This run uses the ASAP7 PDK with modified .lib files. The gates' delay, capacitance and power values were changed, so the results differ from those of the original ASAP7. The other PDK files (.lef, .gds, wire RC) are unchanged.

===== config.mk =====
export PLATFORM = asap7
export DESIGN_NAME = cpu_register_file_flat
export DESIGN_NICKNAME = d
export VERILOG_FILES = /design/src/rtl/cpu_register_file_if.sv /design/src/rtl/cpu_register_file.sv /design/src/flat_wrapper.sv
export SDC_FILE = /design/constraint.sdc
export NUM_CORES = 1
export LEC_CHECK = 0
export BUFFER_PORTS_ARGS = -buffer_cell BUFx2_ASAP7_75t_R
export CORE_MARGIN = 0.75
export CORE_UTILIZATION = 62
export CORNER = TC
export CTS_BUF_LIST = BUFx4_ASAP7_75t_R
export DETAILED_ROUTE_END_ITERATION = 6
export PLACE_DENSITY = 0.87
export REMOVE_ABC_BUFFERS = 1
export SLEW_MARGIN = 25
export SYNTH_ARGS = -nofsm -noshare
export SYNTH_HDL_FRONTEND = slang
export SYNTH_SLANG_ARGS = --single-unit
export TC_NLDM_LIB_FILES = /design/modified/asap7sc7p5t_AO_RVT_TT_nldm_211120.lib /design/modified/asap7sc7p5t_INVBUF_RVT_TT_nldm_220122.lib /design/modified/asap7sc7p5t_OA_RVT_TT_nldm_211120.lib /design/modified/asap7sc7p5t_SIMPLE_RVT_TT_nldm_211120.lib /design/modified/asap7sc7p5t_SEQ_RVT_TT_nldm_220123.lib

===== constraint.sdc =====
# times in ps, capacitances in fF
create_clock -name clock -period 150 [get_ports clock]
set_input_delay 7.5 -clock clock [delete_from_list [all_inputs] [get_ports clock]]
set_output_delay 7.5 -clock clock [all_outputs]
set_load 1 [all_outputs]

===== src/rtl/cpu_register_file_if.sv =====
// Register-file access bus: write port, shared address, and the read/immediate output.
interface cpu_register_file_if #(
    parameter int unsigned pointer_width = 3
);
    logic                     write_enable;
    logic [pointer_width-1:0] address;
    logic [7:0]               data_in;
    logic                     is_immediate;
    logic [7:0]               data_out;

    // Datapath side drives the request and consumes the operand.
    modport master (
        output write_enable,
        output address,
        output data_in,
        output is_immediate,
        input  data_out
    );

    // Register file side.
    modport slave (
        input  write_enable,
        input  address,
        input  data_in,
        input  is_immediate,
        output data_out
    );
endinterface


===== src/rtl/cpu_register_file.sv =====
// General-purpose 8-bit register file with a single shared address.
// The address either indexes a register or, in immediate mode, is the
// operand itself (zero-extended). Writes are synchronous; reads are combinational.
module cpu_register_file #(
    parameter int unsigned pointer_width = 3
) (
    input  logic               clock,
    input  logic               reset_n,
    cpu_register_file_if.slave bus
);
    localparam int unsigned DATA_W   = 8;
    localparam int unsigned NUM_REGS = 1 << pointer_width;

    logic [DATA_W-1:0] regs_q [NUM_REGS];

    // Storage: async clear, then a single-register write per enabled edge.
    always_ff @(posedge clock or negedge reset_n) begin
        if (!reset_n) begin
            for (int unsigned i = 0; i < NUM_REGS; i++) begin
                regs_q[i] <= '0;
            end
        end else if (bus.write_enable) begin
            regs_q[bus.address] <= bus.data_in;
        end
    end

    // Output select: stored value (no write bypass) or zero-extended address.
    always_comb begin
        bus.data_out = '0;
        if (bus.is_immediate) begin
            bus.data_out = DATA_W'(bus.address);
        end else begin
            bus.data_out = regs_q[bus.address];
        end
    end
endmodule


===== src/flat_wrapper.sv =====
// flat-port wrapper written by rule: the top's interface ports become plain ports
module cpu_register_file_flat 
#(
    parameter int unsigned pointer_width = 3
)
  (clock, reset_n, bus_write_enable, bus_address, bus_data_in, bus_is_immediate, bus_data_out);
  cpu_register_file_if #(.pointer_width(pointer_width)) bus_i ();
  input  logic clock;
  input  logic reset_n;
  input wire logic [$bits(bus_i.write_enable)-1:0] bus_write_enable;
  input wire logic [$bits(bus_i.address)-1:0] bus_address;
  input wire logic [$bits(bus_i.data_in)-1:0] bus_data_in;
  input wire logic [$bits(bus_i.is_immediate)-1:0] bus_is_immediate;
  output wire logic [$bits(bus_i.data_out)-1:0] bus_data_out;
  assign bus_i.write_enable = bus_write_enable;
  assign bus_i.address = bus_address;
  assign bus_i.data_in = bus_data_in;
  assign bus_i.is_immediate = bus_is_immediate;
  assign bus_data_out = bus_i.data_out;
  cpu_register_file #(.pointer_width(pointer_width)) u_core (.clock(clock), .reset_n(reset_n), .bus(bus_i));
endmodule

===== asap7_excerpts/config.mk =====
# From asap7/config.mk (excerpt)
# The design's config.mk overrides what is set with ?=.
export DONT_USE_CELLS          = *x1p*_ASAP7* *xp*_ASAP7*
export DONT_USE_CELLS          += SDF* ICG*
export IO_PLACER_H             ?= M4
export IO_PLACER_V             ?= M5
export MIN_ROUTING_LAYER       ?= M2
export MIN_CLK_ROUTING_LAYER   ?= M4
export MAX_ROUTING_LAYER       ?= M7

===== asap7_excerpts/tech.lef =====
# From asap7/lef/asap7_tech_1x_201209.lef (excerpt)
LAYER M1
  TYPE ROUTING ;
  DIRECTION VERTICAL ;
  PITCH 0.036 ;
  WIDTH 0.018 ;
END M1
LAYER M2
  TYPE ROUTING ;
  DIRECTION HORIZONTAL ;
  WIDTH 0.018 ;
  PITCH 0.045 0.036 ;
END M2
LAYER M3
  TYPE ROUTING ;
  DIRECTION VERTICAL ;
  PITCH 0.036 ;
  WIDTH 0.018 ;
END M3
LAYER M4
  TYPE ROUTING ;
  DIRECTION HORIZONTAL ;
  PITCH 0.048 ;
  WIDTH 0.024 ;
END M4
LAYER M5
  TYPE ROUTING ;
  DIRECTION VERTICAL ;
  PITCH 0.048 ;
  WIDTH 0.024 ;
END M5
LAYER M6
  TYPE ROUTING ;
  DIRECTION HORIZONTAL ;
  PITCH 0.064 ;
  WIDTH 0.032 ;
END M6
LAYER M7
  TYPE ROUTING ;
  DIRECTION VERTICAL ;
  PITCH 0.064 ;
  WIDTH 0.032 ;
  TYPE ROUTING ;
  DIRECTION VERTICAL ;
END M7
# From asap7/lef/asap7sc7p5t_28_R_1x_220121a.lef (excerpt)
SITE asap7sc7p5t
  CLASS CORE ;
  SIZE 0.054 BY 0.270 ;
END asap7sc7p5t

===== asap7_excerpts/setRC.tcl =====
# From asap7/setRC.tcl (excerpt)
# kohm/um and fF/um, for estimates until the routed wires are extracted.
set_layer_rc -layer M2 -resistance 4.62311E-02 -capacitance 1.84542E-01
set_layer_rc -layer M3 -resistance 3.63251E-02 -capacitance 1.53955E-01
set_layer_rc -layer M4 -resistance 2.03083E-02 -capacitance 1.89434E-01
set_layer_rc -layer M5 -resistance 1.93005E-02 -capacitance 1.71593E-01
set_layer_rc -layer M6 -resistance 1.18619E-02 -capacitance 1.76146E-01
set_layer_rc -layer M7 -resistance 1.25311E-02 -capacitance 1.47030E-01
set_wire_rc -signal -resistance 3.23151E-02 -capacitance 1.73323E-01
set_wire_rc -clock -resistance 5.13971E-02 -capacitance 1.44549E-01

===== asap7_excerpts/modified/cells.lib =====
/* modified .lib (not the original values) */
/* Excerpt of the modified library that the flow read. It holds, for a selection of cell families,
   the type with the most instances after synthesis (run 1). Some cells of the worst setup path
   after synthesis (run 1) are included. Delay tables are given for some arcs of that path, cut to
   the rows and columns near its slews and loads. Where several tables fit an arc's edges, the
   slowest sets its delay; tables that set no delay on this path are left out. Further tables are
   examples, with their first few index points only. Units and nominal conditions, the same in each
   file, are given once. Other cells, attributes and tables are omitted. */
/* /design/modified/asap7sc7p5t_AO_RVT_TT_nldm_211120.lib (modified) */
library (asap7sc7p5t_AO_RVT_TT_nldm_211120) {
  delay_model : table_lookup;
  capacitive_load_unit (1,ff);
  leakage_power_unit : "1pW";
  time_unit : "1ps";
  voltage_unit : "1V";
  nom_voltage : 0.7;
  lu_table_template (delay_template_7x7_x1) {
    variable_1 : input_net_transition;
    variable_2 : total_output_net_capacitance;
  }
  power_lut_template (power_template_7x7_x1) {
    variable_1 : input_transition_time;
    variable_2 : total_output_net_capacitance;
  }
  cell (AO21x1_ASAP7_75t_R) {
    area : 0.08748;
    leakage_power () {
      value : 101.92;
    }
    pin (Y) {
      direction : output;
      function : "(A1 * A2) + (B)";
      timing () {
        related_pin : "A1";
        timing_sense : positive_unate;
        timing_type : combinational;
        cell_rise (delay_template_7x7_x1) {
          index_1 ("5, 10");
          index_2 ("0.72, 1.44");
          values ( \
            "9.59224, 11.475", \
            "10.2296, 12.1114" \
          );
        }
      }
      internal_power () {
        related_pin : "B";
        when : "(!A1 * !A2)";
        rise_power (power_template_7x7_x1) {
          index_1 ("5, 10, 20");
          index_2 ("0.72, 1.44");
          values ( \
            "0.0778254, 0.080947", \
            "0.0746222, 0.0775675", \
            "0.0714837, 0.073966" \
          );
        }
      }
    }
    pin (A1) {
      direction : input;
      capacitance : 0.633868;
    }
    pin (A2) {
      direction : input;
      capacitance : 0.649823;
    }
    pin (B) {
      direction : input;
      capacitance : 0.65064;
    }
  }
}
/* /design/modified/asap7sc7p5t_INVBUF_RVT_TT_nldm_220122.lib (modified) */
library (asap7sc7p5t_INVBUF_RVT_TT_nldm_211120) {
  lu_table_template (delay_template_7x7_x1) {
    variable_1 : input_net_transition;
    variable_2 : total_output_net_capacitance;
  }
  cell (BUFx2_ASAP7_75t_R) {
    area : 0.0729;
    leakage_power () {
      value : 167.804;
    }
    pin (Y) {
      direction : output;
      function : "A";
      timing () {
        related_pin : "A";
        timing_sense : positive_unate;
        timing_type : combinational;
        cell_rise (delay_template_7x7_x1) {
          index_1 ("5, 10, 20");
          index_2 ("1.44, 2.88, 5.76");
          values ( \
            "8.74094, 10.4523, 13.5362", \
            "9.65848, 11.3339, 14.4743", \
            "11.3259, 13.0127, 16.0829" \
          );
        }
      }
    }
    pin (A) {
      direction : input;
      capacitance : 0.662506;
    }
  }
  cell (INVx1_ASAP7_75t_R) {
    area : 0.04374;
    leakage_power () {
      value : 33.2532;
    }
    pin (Y) {
      direction : output;
      function : "!A";
      timing () {
        related_pin : "A";
        timing_sense : negative_unate;
        timing_type : combinational;
        cell_rise (delay_template_7x7_x1) {
          index_1 ("5, 10");
          index_2 ("0.72, 1.44, 2.88");
          values ( \
            "4.76593, 6.79046, 10.7471", \
            "6.00256, 8.01497, 11.9459" \
          );
        }
      }
    }
    pin (A) {
      direction : input;
      capacitance : 0.805906;
    }
  }
}
/* /design/modified/asap7sc7p5t_OA_RVT_TT_nldm_211120.lib (modified) */
library (asap7sc7p5t_OA_RVT_TT_nldm_211120) {
  lu_table_template (delay_template_7x7_x1) {
    variable_1 : input_net_transition;
    variable_2 : total_output_net_capacitance;
  }
  cell (OA211x2_ASAP7_75t_R) {
    area : 0.11664;
    pin (Y) {
      direction : output;
      function : "(A1 * B * C) + (A2 * B * C)";
      timing () {
        related_pin : "B";
        timing_sense : positive_unate;
        timing_type : combinational;
        when : "(A1 * A2 * C)";
        cell_fall (delay_template_7x7_x1) {
          index_1 ("5, 10, 20");
          index_2 ("1.44, 2.88");
          values ( \
            "29.1247, 32.4523", \
            "30.5734, 33.9288", \
            "33.3127, 36.652" \
          );
        }
      }
    }
    pin (A1) {
      direction : input;
      capacitance : 0.527139;
    }
    pin (A2) {
      direction : input;
      capacitance : 0.558261;
    }
    pin (B) {
      direction : input;
      capacitance : 0.425317;
    }
    pin (C) {
      direction : input;
      capacitance : 0.43681;
    }
  }
  cell (OA21x2_ASAP7_75t_R) {
    area : 0.10206;
    leakage_power () {
      value : 120.919;
    }
    pin (Y) {
      direction : output;
      function : "(A1 * B) + (A2 * B)";
    }
    pin (A1) {
      direction : input;
      capacitance : 0.599059;
    }
    pin (A2) {
      direction : input;
      capacitance : 0.631682;
    }
    pin (B) {
      direction : input;
      capacitance : 0.618466;
    }
  }
}
/* /design/modified/asap7sc7p5t_SIMPLE_RVT_TT_nldm_211120.lib (modified) */
library (asap7sc7p5t_SIMPLE_RVT_TT_nldm_211120) {
  lu_table_template (delay_template_7x7_x1) {
    variable_1 : input_net_transition;
    variable_2 : total_output_net_capacitance;
  }
  power_lut_template (power_template_7x7_x1) {
    variable_1 : input_transition_time;
    variable_2 : total_output_net_capacitance;
  }
  cell (AND4x1_ASAP7_75t_R) {
    area : 0.10206;
    leakage_power () {
      value : 93.0491;
    }
    pin (Y) {
      direction : output;
      function : "(A * B * C * D)";
      timing () {
        related_pin : "A";
        timing_sense : positive_unate;
        timing_type : combinational;
        cell_rise (delay_template_7x7_x1) {
          index_1 ("5, 10");
          index_2 ("0.72, 1.44");
          values ( \
            "21.9254, 25.3597", \
            "22.8652, 26.3288" \
          );
        }
      }
    }
    pin (A) {
      direction : input;
      capacitance : 0.695705;
    }
    pin (B) {
      direction : input;
      capacitance : 0.64645;
    }
    pin (C) {
      direction : input;
      capacitance : 0.642686;
    }
    pin (D) {
      direction : input;
      capacitance : 0.664301;
    }
  }
  cell (NAND2x1_ASAP7_75t_R) {
    area : 0.08748;
    leakage_power () {
      value : 69.339;
    }
    pin (Y) {
      direction : output;
      function : "(!A) + (!B)";
      timing () {
        related_pin : "A";
        timing_sense : negative_unate;
        timing_type : combinational;
        cell_fall (delay_template_7x7_x1) {
          index_1 ("10, 20, 40");
          index_2 ("0.72, 1.44, 2.88");
          values ( \
            "8.72421, 10.8312, 14.9569", \
            "10.5303, 13.0095, 17.4118", \
            "13.0902, 16.146, 21.292" \
          );
        }
      }
      internal_power () {
        related_pin : "B";
        rise_power (power_template_7x7_x1) {
          index_1 ("5, 10, 20");
          index_2 ("0.72, 1.44, 2.88");
          values ( \
            "0.153177, 0.15927, 0.164205", \
            "0.147151, 0.151925, 0.157447", \
            "0.14119, 0.144822, 0.150324" \
          );
        }
      }
    }
    pin (A) {
      direction : input;
      capacitance : 0.970379;
    }
    pin (B) {
      direction : input;
      capacitance : 0.970524;
    }
  }
  cell (NOR2x1_ASAP7_75t_R) {
    area : 0.08748;
    leakage_power () {
      value : 62.3677;
    }
    pin (Y) {
      direction : output;
      function : "(!A * !B)";
      timing () {
        related_pin : "A";
        timing_sense : negative_unate;
        timing_type : combinational;
        cell_rise (delay_template_7x7_x1) {
          index_1 ("5, 10");
          index_2 ("0.72, 1.44");
          values ( \
            "5.50771, 7.17269", \
            "6.40001, 8.07812" \
          );
        }
      }
    }
    pin (A) {
      direction : input;
      capacitance : 1.21165;
    }
    pin (B) {
      direction : input;
      capacitance : 1.23079;
    }
  }
  cell (OR3x1_ASAP7_75t_R) {
    area : 0.08748;
    pin (Y) {
      direction : output;
      function : "(A) + (B) + (C)";
      timing () {
        related_pin : "C";
        timing_sense : positive_unate;
        timing_type : combinational;
        cell_fall (delay_template_7x7_x1) {
          index_1 ("10, 20");
          index_2 ("0.72, 1.44");
          values ( \
            "20.9333, 23.523", \
            "22.437, 25.0231" \
          );
        }
      }
    }
    pin (A) {
      direction : input;
      capacitance : 0.768962;
    }
    pin (B) {
      direction : input;
      capacitance : 0.718981;
    }
    pin (C) {
      direction : input;
      capacitance : 0.719352;
    }
  }
  cell (OR4x1_ASAP7_75t_R) {
    area : 0.10206;
    leakage_power () {
      value : 70.1733;
    }
    pin (Y) {
      direction : output;
      function : "(A) + (B) + (C) + (D)";
    }
    pin (A) {
      direction : input;
      capacitance : 0.775028;
    }
    pin (B) {
      direction : input;
      capacitance : 0.717411;
    }
    pin (C) {
      direction : input;
      capacitance : 0.71211;
    }
    pin (D) {
      direction : input;
      capacitance : 0.737402;
    }
  }
  cell (TIEHIx1_ASAP7_75t_R) {
    area : 0.04374;
    leakage_power () {
      value : 0.657625;
    }
    pin (H) {
      direction : output;
      function : "1";
    }
  }
}
/* /design/modified/asap7sc7p5t_SEQ_RVT_TT_nldm_220123.lib (modified) */
library (asap7sc7p5t_SEQ_RVT_TT_nldm_220123) {
  lu_table_template (delay_template_7x7) {
    variable_1 : input_net_transition;
    variable_2 : total_output_net_capacitance;
  }
  power_lut_template (passive_power_template_7x1) {
    variable_1 : input_transition_time;
  }
  cell (DFFASRHQNx1_ASAP7_75t_R) {
    area : 0.37908;
    leakage_power () {
      value : 300.097;
    }
    pin (QN) {
      direction : output;
      function : "IQN";
      timing () {
        related_pin : "CLK";
        timing_sense : non_unate;
        timing_type : rising_edge;
        cell_rise (delay_template_7x7) {
          index_1 ("5, 10");
          index_2 ("0.72, 1.44, 2.88");
          values ( \
            "27.1816, 29.9305, 34.4508", \
            "28.0957, 30.8437, 35.3671" \
          );
        }
      }
    }
    pin (CLK) {
      direction : input;
      capacitance : 0.546221;
      internal_power () {
        when : "(!D * !RESETN * !SETN * !QN)";
        rise_power (passive_power_template_7x1) {
          index_1 ("5, 10, 20");
          values ( \
            "0.210941, 0.208645, 0.20479" \
          );
        }
      }
    }
    pin (D) {
      direction : input;
      capacitance : 0.662781;
    }
    pin (RESETN) {
      direction : input;
      capacitance : 0.872952;
    }
    pin (SETN) {
      direction : input;
      capacitance : 1.27375;
    }
    ff (IQN,IQNN) {
      clear : "!SETN";
      clocked_on : "CLK";
      next_state : "!D";
      preset : "!RESETN";
    }
  }
}

(results with the modified .lib)
======== Yosys cells after proc, flatten, opt, wreduce, memory -nomap -nowiden ========
Cells that the tools add are included.
word-level totals
  flip-flop bits (word level) ............. 64
  bits of input ports ..................... 15
  output and inout port bits .............. 8
  word-level logic and storage cells ...... 19
cells by class
  $lt $le $gt $ge ......................... 2
  muxes and demuxes ....................... 7
  bitwise logic cells ..................... 1
  reduce and logical (&&, ||, !) cells .... 1
operators by type and width
  kind                number
  $bwmux 64           1
  $mux 8              4
  $bmux 8 s3          1
  $demux 8 s3         1
  $ge 4x4->1 const B  1
  $lt 4x1->1 const B  1
  $not 3->4           1
  $logic_and 1x1->1   1

======== Logic depth before layout (Yosys ltp) ========
Gate-level depths: netlist (run 1).
  word-level depth ........................ 6
  gate-level depth with buffers ........... 7
  depth with buffers taken out ............ 4

======== Least setup slack after synthesis (run 1) ========
OpenSTA, ideal clock, no wires.
  path kind ............................... reg-to-output
  start ................................... reg u_core.regs_q[11] (netlist name)
  end ..................................... out bus_data_out[3]
  arrival time ............................ 116.3 ps
  data required time ...................... 142.5 ps
  path slack .............................. 26.2 ps
  cell stages (with the launch flop) ...... 5
  buffers on the path ..................... 0
  path through ............................ DFFASRHQNx1 > NAND2x1 > OA211x2 > OR3x1 > OA211x2
on the way
  longest elaborated chain between the ends .. 4
ends and longest elaborated chain
  item                                       RTL line                 text
  start: declaration                         cpu_register_file.sv:14  logic [DATA_W-1:0] regs_q [NUM_REGS];
  start signal: indexed assignment           cpu_register_file.sv:23  regs_q[bus.address] <= bus.data_in;
  $bmux 8 s3                                 cpu_register_file.sv:33  bus.data_out = regs_q[bus.address];
  $mux 8 (implied by the code) (2 in a row)  cpu_register_file.sv:33
  $mux 8                                     cpu_register_file.sv:30  if (bus.is_immediate) begin
  end: declaration                           flat_wrapper.sv:14       output wire logic [$bits(bus_i.data_out)-1:0] bus_data_out;
No other way between the ends. The select of a mux whose other input is x is not followed.

======== Worst setup path in the final report (run 1) ========
Ends and elaborated chain as after synthesis.

======== The excerpt's cells in the synthesized netlist (run 1) ========
instances and area
  cell              number  area of all instances (µm²)
  NAND2x1           74      6.474
  DFFASRHQNx1       64      24.261
  AO21x1            45      3.937
  NOR2x1            34      2.974
  OA21x2            25      2.552
  INVx1             22      0.962
  AND4x1            14      1.429
  BUFx2             12      0.875
  OA211x2           5       0.583
  OR4x1             4       0.408
  OR3x1             1       0.087
  TIEHIx1           1       0.044
  other types (12)  41      4.884
  all cells         342     49.470

======== Cell delays on the worst setup path before layout (run 1) ========
OpenSTA, ideal clock, no wires.
launch
  path kind ............................... reg-to-output
  clock arrival at the launching flip-flop .. 0.0 ps
arcs
  cell         arc        transitions   input transition (ps)  output load (fF)  cell delay (ps)
  DFFASRHQNx1  CLK -> QN  rise -> rise  0.0                    1.94              30.6
  NAND2x1      A -> Y     rise -> fall  16.3                   0.42              8.9
  OA211x2      B -> Y     fall -> fall  7.4                    0.72              28.1
  OR3x1        C -> Y     fall -> fall  10.9                   0.42              20.0
  OA211x2      B -> Y     fall -> fall  7.2                    1.00              28.7
at the end point
  arrival time ............................ 116.3 ps
  data required time ...................... 142.5 ps
  path slack .............................. 26.2 ps

(results with the modified .lib)
==> results of run 1 <==
[synth_stat cells]
master / count / share of area (%)
AO221x1: 2 / 0.59
OA21x2: 25 / 5.2
OA31x2: 2 / 0.88
OR2x2: 2 / 0.35
NOR2x1: 34 / 6.0
AND2x2: 3 / 0.53
INVx1: 22 / 1.9
AO33x2: 12 / 3.5
NAND2x1: 74 / 13
OR3x1: 1 / 0.18
INVx2: 1 / 0.12
AND3x1: 2 / 0.35
AO21x1: 45 / 8.0
TIEHIx1: 1 / 0.088
OAI21x1: 2 / 0.47
DFFASRHQNx1: 64 / 49
BUFx6f: 1 / 0.29
BUFx4f: 3 / 0.71
OR4x1: 4 / 0.83
OA211x2: 5 / 1.2
AND4x1: 14 / 2.9
BUFx3: 10 / 1.8
BUFx2: 12 / 1.8
AO22x1: 1 / 0.27
[stage by stage]
| stage | util, % | cell area (um2) | worst slack (ps) |
|---|---|---|---|
| after detailed placement | 72.3 | 55.6 | 7.85 |
| after global routing | 75.0 | 57.7 | -24.7 |
| after global placement | 72.3 | 55.6 | 11.1 |
| after floorplan | - | 50.0 | -24.2 |
| final | 75.0 | 57.7 | -19.6 |
| after CTS | 74.9 | 57.7 | -19.6 |
[power by group]
part	switching (W)	internal (W)
logic	0.000178	0.000191
registers	0.0000910	0.000453
clock network	0.000182	0.000130
[worst paths after layout]
kind,from,to,slack (ps),cells past startpoint
min in group clock,bus_data_in[2],u_core.regs_q[18],2,3
hold / removal,reset_n,u_core.regs_q[41],1,4
setup / recovery,u_core.regs_q[11],bus_data_out[3],-20,5
max in group asynchronous,reset_n,u_core.regs_q[35],106,4
hold reg to reg,u_core.regs_q[59],u_core.regs_q[59],39,2
setup reg to reg,u_core.regs_q[11],u_core.regs_q[11],67,3
[cell families after synthesis]
family                 count (synthesis)  synth area share [%]
buffers and inverters                 49                  6.60
AO/OA/AOI/OAI                         94                  20.0
flip-flops                            64                  49.0
other                                  1                0.0884
AND/OR/NAND/NOR                      134                  24.2
[worst max-delay path, stage by stage (launching register included)]
cell	delay, ps
DFFASRHQNx1	33
NAND2x1	9
OA211x2	29
OR3x1	21
OA211x2	29
BUFx3	9
[metal layers]
metal  GRT usage, %  wire, um  vias to the layer above
M1                -         -                     1304
M3             23.5       495                      315
M2             27.7       328                     1943
M6                0         0                        0
M4             2.26       125                       36
M7                0         0                        -
M5             3.35        22                        0
[cell usage in the layout, fill, tap and decap left out, drive strengths merged]
master     count
NAND2         74
BUF           67
DFFASRHQN     64
TIEHI         64
AO21          45
NOR2          34
INV           26
OA21          25
AND4          14
AO33          12
OA211          5
OR4            4
AND2           3
AO221          2
OA31           2
OR2            2
OAI21          2
AND3           2
AO22           1
OR3            1
[final cells by class]
class | instances | area [um2] | area share [%]
Tap cell | 64 | 1.87 | 3.23
Inverter | 23 | 1.02 | 1.77
Clock inverter | 3 | 0.160 | 0.278
Multi-Input combinational cell | 228 | 21.9 | 37.9
Timing Repair Buffer | 58 | 4.81 | 8.33
Tie cell | 64 | 2.80 | 4.85
Sequential cell | 64 | 24.3 | 42.0
Clock buffer | 9 | 0.919 | 1.59
[repair_timing]
action / CTS / global route
pin swaps: 5 / 1
hold buffers: 9 / 1
endpoints found under the hold margin: 96 / 2
gates resized for setup: 2 / 0
endpoints found under the setup margin: 2 / 2
setup buffers: 3 / 0
==> results.md, run 1 <==
* Warnings from Yosys at 1
* Starting Density at 64.3%
* Clock root cell: BUFx4
* Clk slew on worst S/H paths at 11 ps
* CP max FO at 2
* Max-cap check violation count at 0
* Placer Congestion at ~0.56
* Register area share after synthesis at 49.0%
* Setup slack after layout at -19.6 ps
* DR WL/cell at roughly 1.9 um
* Dpl hpwl at 633 um
* Slew headroom at between 60% and 70%
* Crit start category: flip-flop
* Largest net degree at the start of global routing at 65
* Worst vdd ir at between 0.005 and 0.006 V
* Setup TNS at -19.9 ps
* Via/cell ratio at between 7 and 8
* Hold slack at 1.35 ps
* Antenna-violating nets left at 0
* Required @ worst endpoint at between 100 and 150 ps
* CTS tree: done
* Die span in y at roughly 10 um
* Inserted Diodes at 0
* Post-Syn Area at 49.5 um2
* Initial drt markers at 89
* Failing checks: setup timing
* #FFs+latches synth at 64
* Final Hold Viols at 0
* Outcome: complete, but fails checks
* Nets@finish at 463
* Post-Syn Instances at 342
* Setup violations, final at 2
* Clk sinks at between 60 and 70
* I/O pins at 23
* Port Buffers at 22
* Biggest register: u_core.regs_q
* Latest clock arrival within the worst-skew pair at 30 ps
* Minimum clock period at 170 ps
* Setup crit end kind: output pin
* Total power divided by cell area at 21200 nW/um2
* Die X at 10.4 um
* Tot GR Track Use at 11.6%
* Max Slew Vio Count at 0
* Vias in the first global route at 3359
* Syn Area/Cell at 0.145 um2
* Dpl cells at 488
* Slew @ Worst Pin at 128 ps
* Area growth syn-to-layout at 16.7%
* Placement Rows at 32
* GRT overflow at 0
* Clock buffer count from CTS at 9
* DRC errors left at 0
* Total number of vias at 3598
* First-pass GRT wire length at 1.61 mm
* Largest registers: u_core.regs_q: 64 flops
* Crit path kind: reg2out
* Die outline area at 109 um2
* Core ar. at 77.0 um2
* Clk_skew at 0 ps
* PnR Total Power at 0.00122 W
* Htree depth at 3
* Fillers at 386
* HP Class: in2async
* Unrepaired setup endpoints after global routing: yes
* DR pass1 iterations at 4
* Static Leak at 34.4 nW
* Layout cell share with drive strength beyond 1 at 26.5%
* Final Non-Filler Cells at 513
* FMAX at 5900 MHz
* Clk buf depth at 2
* DRT Wirelength at approximately 970 um
* Max FFs per register at 64
* Critical Path AT at roughly 160 ps
* Yosys cell types at 24
* Tcrit/Tclk final at 113%
No activity file was read; power rests on OpenSTA's default activity.
==> run 2, diff against run 1 <==
--- a/config.mk
+++ b/config.mk
@@ -7,11 +7,12 @@
 export LEC_CHECK = 0
 export BUFFER_PORTS_ARGS = -buffer_cell BUFx2_ASAP7_75t_R
 export CORE_MARGIN = 0.75
-export CORE_UTILIZATION = 62
+export CORE_UTILIZATION = 45
 export CORNER = TC
 export CTS_BUF_LIST = BUFx4_ASAP7_75t_R
 export DETAILED_ROUTE_END_ITERATION = 6
-export PLACE_DENSITY = 0.87
+export GPL_ROUTABILITY_DRIVEN = 0
+export PLACE_DENSITY = 0.68
 export REMOVE_ABC_BUFFERS = 1
 export SLEW_MARGIN = 25
 export SYNTH_ARGS = -nofsm -noshare
(results with the modified .lib)
==> run 2 against run 1 <==
  * The run still ends with setup timing unresolved
  * Power up 4.0%
  * Via count grew 1.2%
  * Clock-buffer cell count stayed put
  * Routed wire length grew 5.7%
  * Non-clock buffer count up 8
  * Sequential power about the same
  * Setup slack lost 2.7 ps
  * Clock power rose by 15%
  * Cell count increased by 4.7%
  * Worst hold slack improved by 0.14 ps
  * Register-to-register slack improved by 2 ps
  * Highest routed layer unchanged
==> results.md, run 2 (same netlist as run 1, synthesis figures left out) <==
* Hold Crit Start: bus_data_in[3]
* Unrepaired setup endpoints after global routing: yes
* Starting Density at 46.0% (-18 points)
* Worst vdd ir at 0.00658 V (+25%)
* Total power divided by cell area at 21600 nW/um2 (+1.8%)
* Sequential power share at 42.6% (-1.8 points)
* Die outline area at 144 um2 (+32%)
* Largest net degree at the start of global routing at 40 (-38%)
* Core ar. at 107 um2 (+40%)
* Fillers at 569 (+47%)
* Crit. Startpoint: u_core.regs_q[11]
* Required @ worst endpoint at 143 ps (about the same)
* Clock power share at 28.2% (+2.7 points)
* Antenna-violating nets left at 0 (unchanged)
* Static Leak at 35.6 nW (+3.6%)
* First-pass GRT wire length at 1.68 mm (+4.2%)
* Total number of vias at 3642 (+1.2%)
* Most common cell after layout, fill and taps aside: NAND2x1
* Placement Rows at 38 (+19%)
* I/O pins at 23 (unchanged)
* HP Class: in2reg
* CP max FO at 2 (unchanged)
* Worst R2R Path Depth at 3 (unchanged)
* Minimum clock period at 172 ps (+2.70 ps)
* Fin util at 54.9% (-20 points)
* Max FFs per register at 64 (unchanged)
* GRT overflow at 0 (unchanged)
* Clk_skew at 0 ps (unchanged)
* Outcome: complete, but fails checks
* Inserted Diodes at 0 (unchanged)
* Crit start category: flip-flop
* DRC errors left at 0 (unchanged)
* Setup TNS at -25.2 ps (-5.37 ps)
* Clk slew on worst S/H paths at 12 ps (about the same)
* Htree depth at 3 (unchanged)
* Slew @ Worst Pin at 61.7 ps (-66.1 ps)
* Clock root cell: BUFx4
* Largest registers: u_core.regs_q: 64 flops
* Crit path kind: reg2out
* Hold Path Cell Cnt at 3
* Max-cap check violation count at 0 (unchanged)
* Post-route cell area at 59.0 um2 (+2.2%)
* Worst reg-to-reg setup slack at 69 ps (+2 ps)
* Dpl hpwl at 683 um (+7.9%)
* Initial drt markers at 89 (unchanged)
* Die span in y at 12.0 um (+15%)
* FMAX at 5800 MHz (-1.6%)
* Most frequent cells in the layout: NAND2x1, DFFASRHQNx1, TIEHIx1, AO21x1, BUFx2
* R2r startpoint: u_core.regs_q[11]
* Biggest register: u_core.regs_q
* Sw frac at 38.1% (+1.4 points)
* CTS tree: done
* Max Slew Vio Count at 0 (unchanged)
* Via/cell ratio at 6.78 (-3.3%)
* Switching power at 0.000486 W (+7.8%)
* Hold slack at 1.49 ps (+0.137 ps)
* Clk buf depth at 2 (unchanged)
* Latest clock arrival within the worst-skew pair at 32 ps (about the same)
* Tcrit/Tclk final at 115% (+1.8 points)
* DR WL/cell at 1.91 um (+0.94%)
* Setup violations, final at 2 (unchanged)
* Setup slack after layout at -22.3 ps (-2.70 ps)
* DRT Wirelength at 1.03 mm (+5.7%)
* Post-DP Area at 56.2 um2 (+1.1%)
* Nets@finish at 471 (+1.7%)
* Combinational power share at 29.2% (-0.9 points)
* Setup crit end kind: output pin
* Clk sinks at 64 (unchanged)
* Vias in the first global route at 3325 (-1.0%)
* Layout cell share with drive strength beyond 1 at 28.2% (+1.7 points)
* Die X at 12.0 um (+15%)
* Area growth syn-to-layout at 19.3%
* Final Hold Viols at 0 (unchanged)
* DR pass1 iterations at 4 (unchanged)
* Tot GR Track Use at 9.15% (-2.5 points)
* Slew headroom at 80.7% (+21 points)
* Failing checks: setup timing
* Int Pwr at 0.000788 W (+1.8%)
* Clock buffer count from CTS at 9 (unchanged)
* Port Buffers at 22 (unchanged)
* Critical Path AT at 165 ps (+3 ps)
[run 2: cell count changes in the layout (fill, tap and decap cells not counted)]
cell   before  now
BUFx2      30   35
BUFx3      25   28
INVx1      23   24
INVx2       3    2
INVx3       0    3
INVx4       0    1
[run 2: area by class of cell]
cell class,count,area [um2],share of cell area [%]
Inverter,23,1.02,1.73
Tap cell,76,2.22,3.76
Clock inverter,7,0.452,0.766
Multi-Input combinational cell,228,21.9,37.1
Sequential cell,64,24.3,41.1
Timing Repair Buffer,66,5.44,9.22
Clock buffer,9,0.919,1.56
Tie cell,64,2.80,4.74
[run 2: layer usage]
metal / track usage (%) / vias to the layer above / routed length, um
M1: - / 1324 / -
M2: 21.5 / 2079 / 399
M3: 18.4 / 210 / 519
M4: 1.74 / 29 / 85
M5: 3.18 / 0 / 23
M6: 0 / 0 / 0
M7: 0 / - / 0
[run 2: power groups by stage]
stage	combinational (W)	sequential, W	clock, W
floorplan	0.000268	0.000539	0
global placement	0.000349	0.000548	0
detailed placement	0.000352	0.000549	0
CTS	0.000369	0.000543	0.000363
global route	0.000391	0.000550	0.000380
finish	0.000372	0.000543	0.000359
[run 2: repair_timing]
action | 4_1_cts | 5_1_grt
endpoints found under the hold margin | 61 | 7
setup endpoints to repair | 2 | 2
gates cloned | 0 | 0
hold buffers | 11 | 4
gates resized for setup | 2 | 0
pin swaps | 2 | 0
setup buffers | 3 | 0
[run 2: path summary, 6_finish.rpt]
| check | to |
|---|---|
| setup / recovery | bus_data_out[3] |
| hold / removal | u_core.regs_q[35] |
| setup reg to reg | u_core.regs_q[11] |
| hold reg to reg | u_core.regs_q[59] |
| max in group asynchronous | u_core.regs_q[19] |
| min in group asynchronous | u_core.regs_q[56] |
[run 2: worst max-delay path, cell delays in order (launching register included)]
cell and delay, ps:
DFFASRHQNx1 33, NAND2x1 9, OA211x2 30, OR3x1 21, OA211x2 29, BUFx3 9
[run 2: through the flow]
step                instances  setup slack [ps]  total power (W)
floorplan                 379             -24.2         0.000807
global placement          503              12.4         0.000896
detailed placement        503              11.3         0.000900
CTS                       533             -22.1          0.00127
global route              537             -27.7          0.00132
finish                    537             -22.3          0.00127
==> run 3, diff against run 2 <==
--- a/config.mk
+++ b/config.mk
@@ -5,6 +5,7 @@
 export SDC_FILE = /design/constraint.sdc
 export NUM_CORES = 1
 export LEC_CHECK = 0
+export ABC_AREA = 1
 export BUFFER_PORTS_ARGS = -buffer_cell BUFx2_ASAP7_75t_R
 export CORE_MARGIN = 0.75
 export CORE_UTILIZATION = 45
@@ -12,7 +13,7 @@
 export CTS_BUF_LIST = BUFx4_ASAP7_75t_R
 export DETAILED_ROUTE_END_ITERATION = 6
 export GPL_ROUTABILITY_DRIVEN = 0
-export PLACE_DENSITY = 0.68
+export PLACE_DENSITY = 0.7
 export REMOVE_ABC_BUFFERS = 1
 export SLEW_MARGIN = 25
 export SYNTH_ARGS = -nofsm -noshare
==> constraint.sdc (replaced) <==
# times in ps, capacitances in fF
create_clock -name clock -period 140 [get_ports clock]
set_input_delay 35 -clock clock [delete_from_list [all_inputs] [get_ports clock]]
set_output_delay 35 -clock clock [all_outputs]
set_load 1 [all_outputs]
(results with the modified .lib)
==> run 3 against run 2 <==
  * The flow still finishes with violations (setup timing)
  * Combinational power grew 34%
  * Via count decreased by 3.5%
  * Clock skew is the same
  * Cell count increased by 4.3%
  * Utilization increased by 1.5 points
  * Critical path depth rose by 2
  * Critical endpoint is now bus_data_out[0]
  * Highest routed layer unchanged
==> results.md, run 3 <==
* Fillers at 575 (+1.1%)
* Final Hold Viols at 0 (unchanged)
* Crit path kind: reg2out
* Initial drt markers at 56 (-37%)
* DR WL/cell at 1.82 um (-4.9%)
* DRC errors left at 0 (unchanged)
* Antenna-violating nets left at 0 (unchanged)
* GR Util M2 at 21.0% (-0.50 points)
* Slew headroom at 85.2% (+4.5 points)
* Max-cap check violation count at 0 (unchanged)
* Syn Area/Cell at 0.150 um2 (+3.5%)
* Clock root cell: BUFx4
* Die X at 12.2 um (+1.9%)
* Setup violations, final at 8 (+6)
* Via/cell ratio at 6.27 (-7.5%)
* Dpl hpwl at 711 um (+4.1%)
* CP max FO at 2 (unchanged)
* Vias in the first global route at 3331 (+0.18%)
* Top FF cell, synth: DFFASRHQNx1
* First-pass GRT wire length at 1.67 mm (-0.42%)
* Most common cell after layout, fill and taps aside: NOR2x1
* Minimum clock period at roughly 160 ps
* Clk buf depth at 2 (unchanged)
* FFs w/ async S/R, synth at 100% (unchanged)
* Total number of vias at 3513 (-3.5%)
* Failing checks: setup timing
* Clk_skew at 0 ps (unchanged)
* Die outline area at 149 um2 (+3.9%)
* #FFs+latches synth at 64 (unchanged)
* DR pass1 iterations at 4 (unchanged)
* Htree depth at 3 (unchanged)
* Total power divided by cell area at 23600 nW/um2 (+9.3%)
* Most instantiated cells after synthesis: NOR2x1, AO21x1, DFFASRHQNx1
* Post-Syn Area at 51.7 um2 (+4.5%)
* Top cells by area, synth: DFFASRHQNx1, NOR2x1, AO21x1, AOI21x1, NAND2x1
* Clk slew on worst S/H paths at 14 ps (+2 ps)
* Core ar. at 113 um2 (+4.7%)
* CTS tree: done
* I/O pins at 23 (unchanged)
* Place WS at -25.4 ps (-36.7 ps)
* Most frequent cell after synthesis: NOR2x1
* Register area share after synthesis at 47.0% (-2.1 points)
* Max Slew Vio Count at 0 (unchanged)
* Largest area contributor in the netlist: DFFASRHQNx1
* Worst reg-to-reg setup slack at 64 ps (-5 ps)
* Largest net degree at the start of global routing at 32 (-20%)
* Crit. Startpoint: u_core.regs_q[16]
* Critical Path AT at 130 ps (-35 ps)
* Outcome: complete, but fails checks
* Die span in y at 12.2 um (+1.9%)
* Clock buffer count from CTS at 9 (unchanged)
* Clk sinks at 64 (unchanged)
* Tcrit/Tclk final at 118%
* FF-to-FF End: u_core.regs_q[43]
* Required @ worst endpoint at 105 ps (-37 ps)
* Static Leak at 41.9 nW (+18%)
* Setup crit end kind: output pin
* Post-Syn Instances at 345 (+0.88%)
* Worst R2R Path Depth at 4 (+1)
* Layout cell share with drive strength beyond 1 at 25.9% (-2.3 points)
* Warnings from Yosys at 1 (unchanged)
* HP Class: in2async
* Max FFs per register at 64 (unchanged)
* Yosys cell types at 25 (+4.2%)
* Slew @ Worst Pin at 47.4 ps (-14.3 ps)
* FMAX at a little over 6000 MHz
* Tot GR Track Use at 8.93% (-0.22 points)
* Most frequent cells in the layout: NOR2x1, AO21x1, DFFASRHQNx1, TIEHIx1, BUFx3
* Placement Rows at 39 (+2.6%)
* Grt M4 use at 2.17% (+0.43 points)
* Hold Buf Count CTS at 0 (-11)
* Post-synth top area share at 47.0% (-2.1 points)
* Setup TNS at -98.1 ps (-72.9 ps)
* Nets@finish at 492 (+4.5%)
* End point of the critical path: bus_data_out[0]
* Starting Density at 45.9% (-0.13 points)
* Global route hottest layer: M2
* Area growth syn-to-layout at 23.0%
* Setup slack after layout at -24.5 ps (-2.26 ps)
* Inserted Diodes at 0 (unchanged)
* Largest registers: u_core.regs_q: 64 flops
* GRT overflow at 0 (unchanged)
* Latest clock arrival within the worst-skew pair at 31 ps (about the same)
* R2r startpoint: u_core.regs_q[43]
* Unrepaired setup endpoints after global routing: yes
* Biggest register: u_core.regs_q
* Worst vdd ir at 0.00791 V (+20%)
* Port Buffers at 22 (unchanged)
* DRT Wirelength at 1.02 mm (-0.78%)
* Crit start category: flip-flop
* M3 Use GR at 18.6% (+0.23 points)
[run 3: layer usage]
layer | share of wire, % | vias up | wire, um
M7 | 0 | - | 0
M6 | 0 | 0 | 0
M5 | 1.6 | 0 | 16
M4 | 8.5 | 23 | 87
M3 | 52 | 180 | 530
M2 | 38 | 1971 | 384
M1 | - | 1339 | -
[run 3: power breakdown]
part | switching, W | leakage [nW] | total [W] | internal [W]
Sequential | 0.000108 | 11.5 | 0.000592 | 0.000484
Clock | 0.000251 | 1.72 | 0.000409 | 0.000157
Combinational | 0.000235 | 28.7 | 0.000498 | 0.000264
Total | 0.000594 | 41.9 | 0.00150 | 0.000905
[run 3: repair_timing]
action                     4_1_cts  5_1_grt
gates cloned                     1        0
setup endpoints to repair        8        8
setup buffers                   17        3
resized for setup               23        0
pin swaps                       23        6
[run 3: cell type report]
type | count | area (um2) | share of cell area, %
tap | 78 | 2.27 | 3.58
inverter | 15 | 0.904 | 1.42
clock inverter | 7 | 0.554 | 0.872
multi-input combinational | 239 | 23.4 | 36.8
timing repair buffer | 84 | 8.46 | 13.3
clock buffer | 9 | 0.919 | 1.45
tie | 64 | 2.80 | 4.41
sequential | 64 | 24.3 | 38.2
[run 3: worst max-delay path: stages (launching register included)]
cell and delay, ps:
DFFASRHQNx1 34, AND2x2 20, NOR3x1 9, NOR2x1 7, AOI21x1 8, NOR2x1 6, INVx1 6, BUFx3 8
[run 3: logic make-up (layout without fill, tap and decap cells)]
family          Yosys count  after routing  synth area share, %
buf+inv                  41            115                 7.73
simple gates            121            121                 21.2
flops                    64             64                 47.0
compound gates          118            118                 24.0
other cells               1             64               0.0847
[run 3: metrics by stage]
stage	utilization [%]	std cells	hold WS [ps]	area [um2]	power (W)
floorplan	-	382	23.8	51.3	0.000906
global placement	53.0	523	39.8	59.7	0.00102
detailed placement	53.0	523	40.3	59.7	0.00103
CTS	56.2	557	9.28	63.3	0.00150
global route	56.4	560	8.13	63.5	0.00155
finish	56.4	560	8.17	63.5	0.00150
[run 3: worst min-delay path by stage]
stage / to / slack (ps) / depth (start not counted)
after CTS: u_core.regs_q[37] / 9 / 1
after detailed placement: u_core.regs_q[1] / 40 / 2
after floorplan: u_core.regs_q[0] / 24 / 0
final: u_core.regs_q[37] / 8 / 1
after global placement: u_core.regs_q[17] / 40 / 2
after global routing: u_core.regs_q[6] / 8 / 1
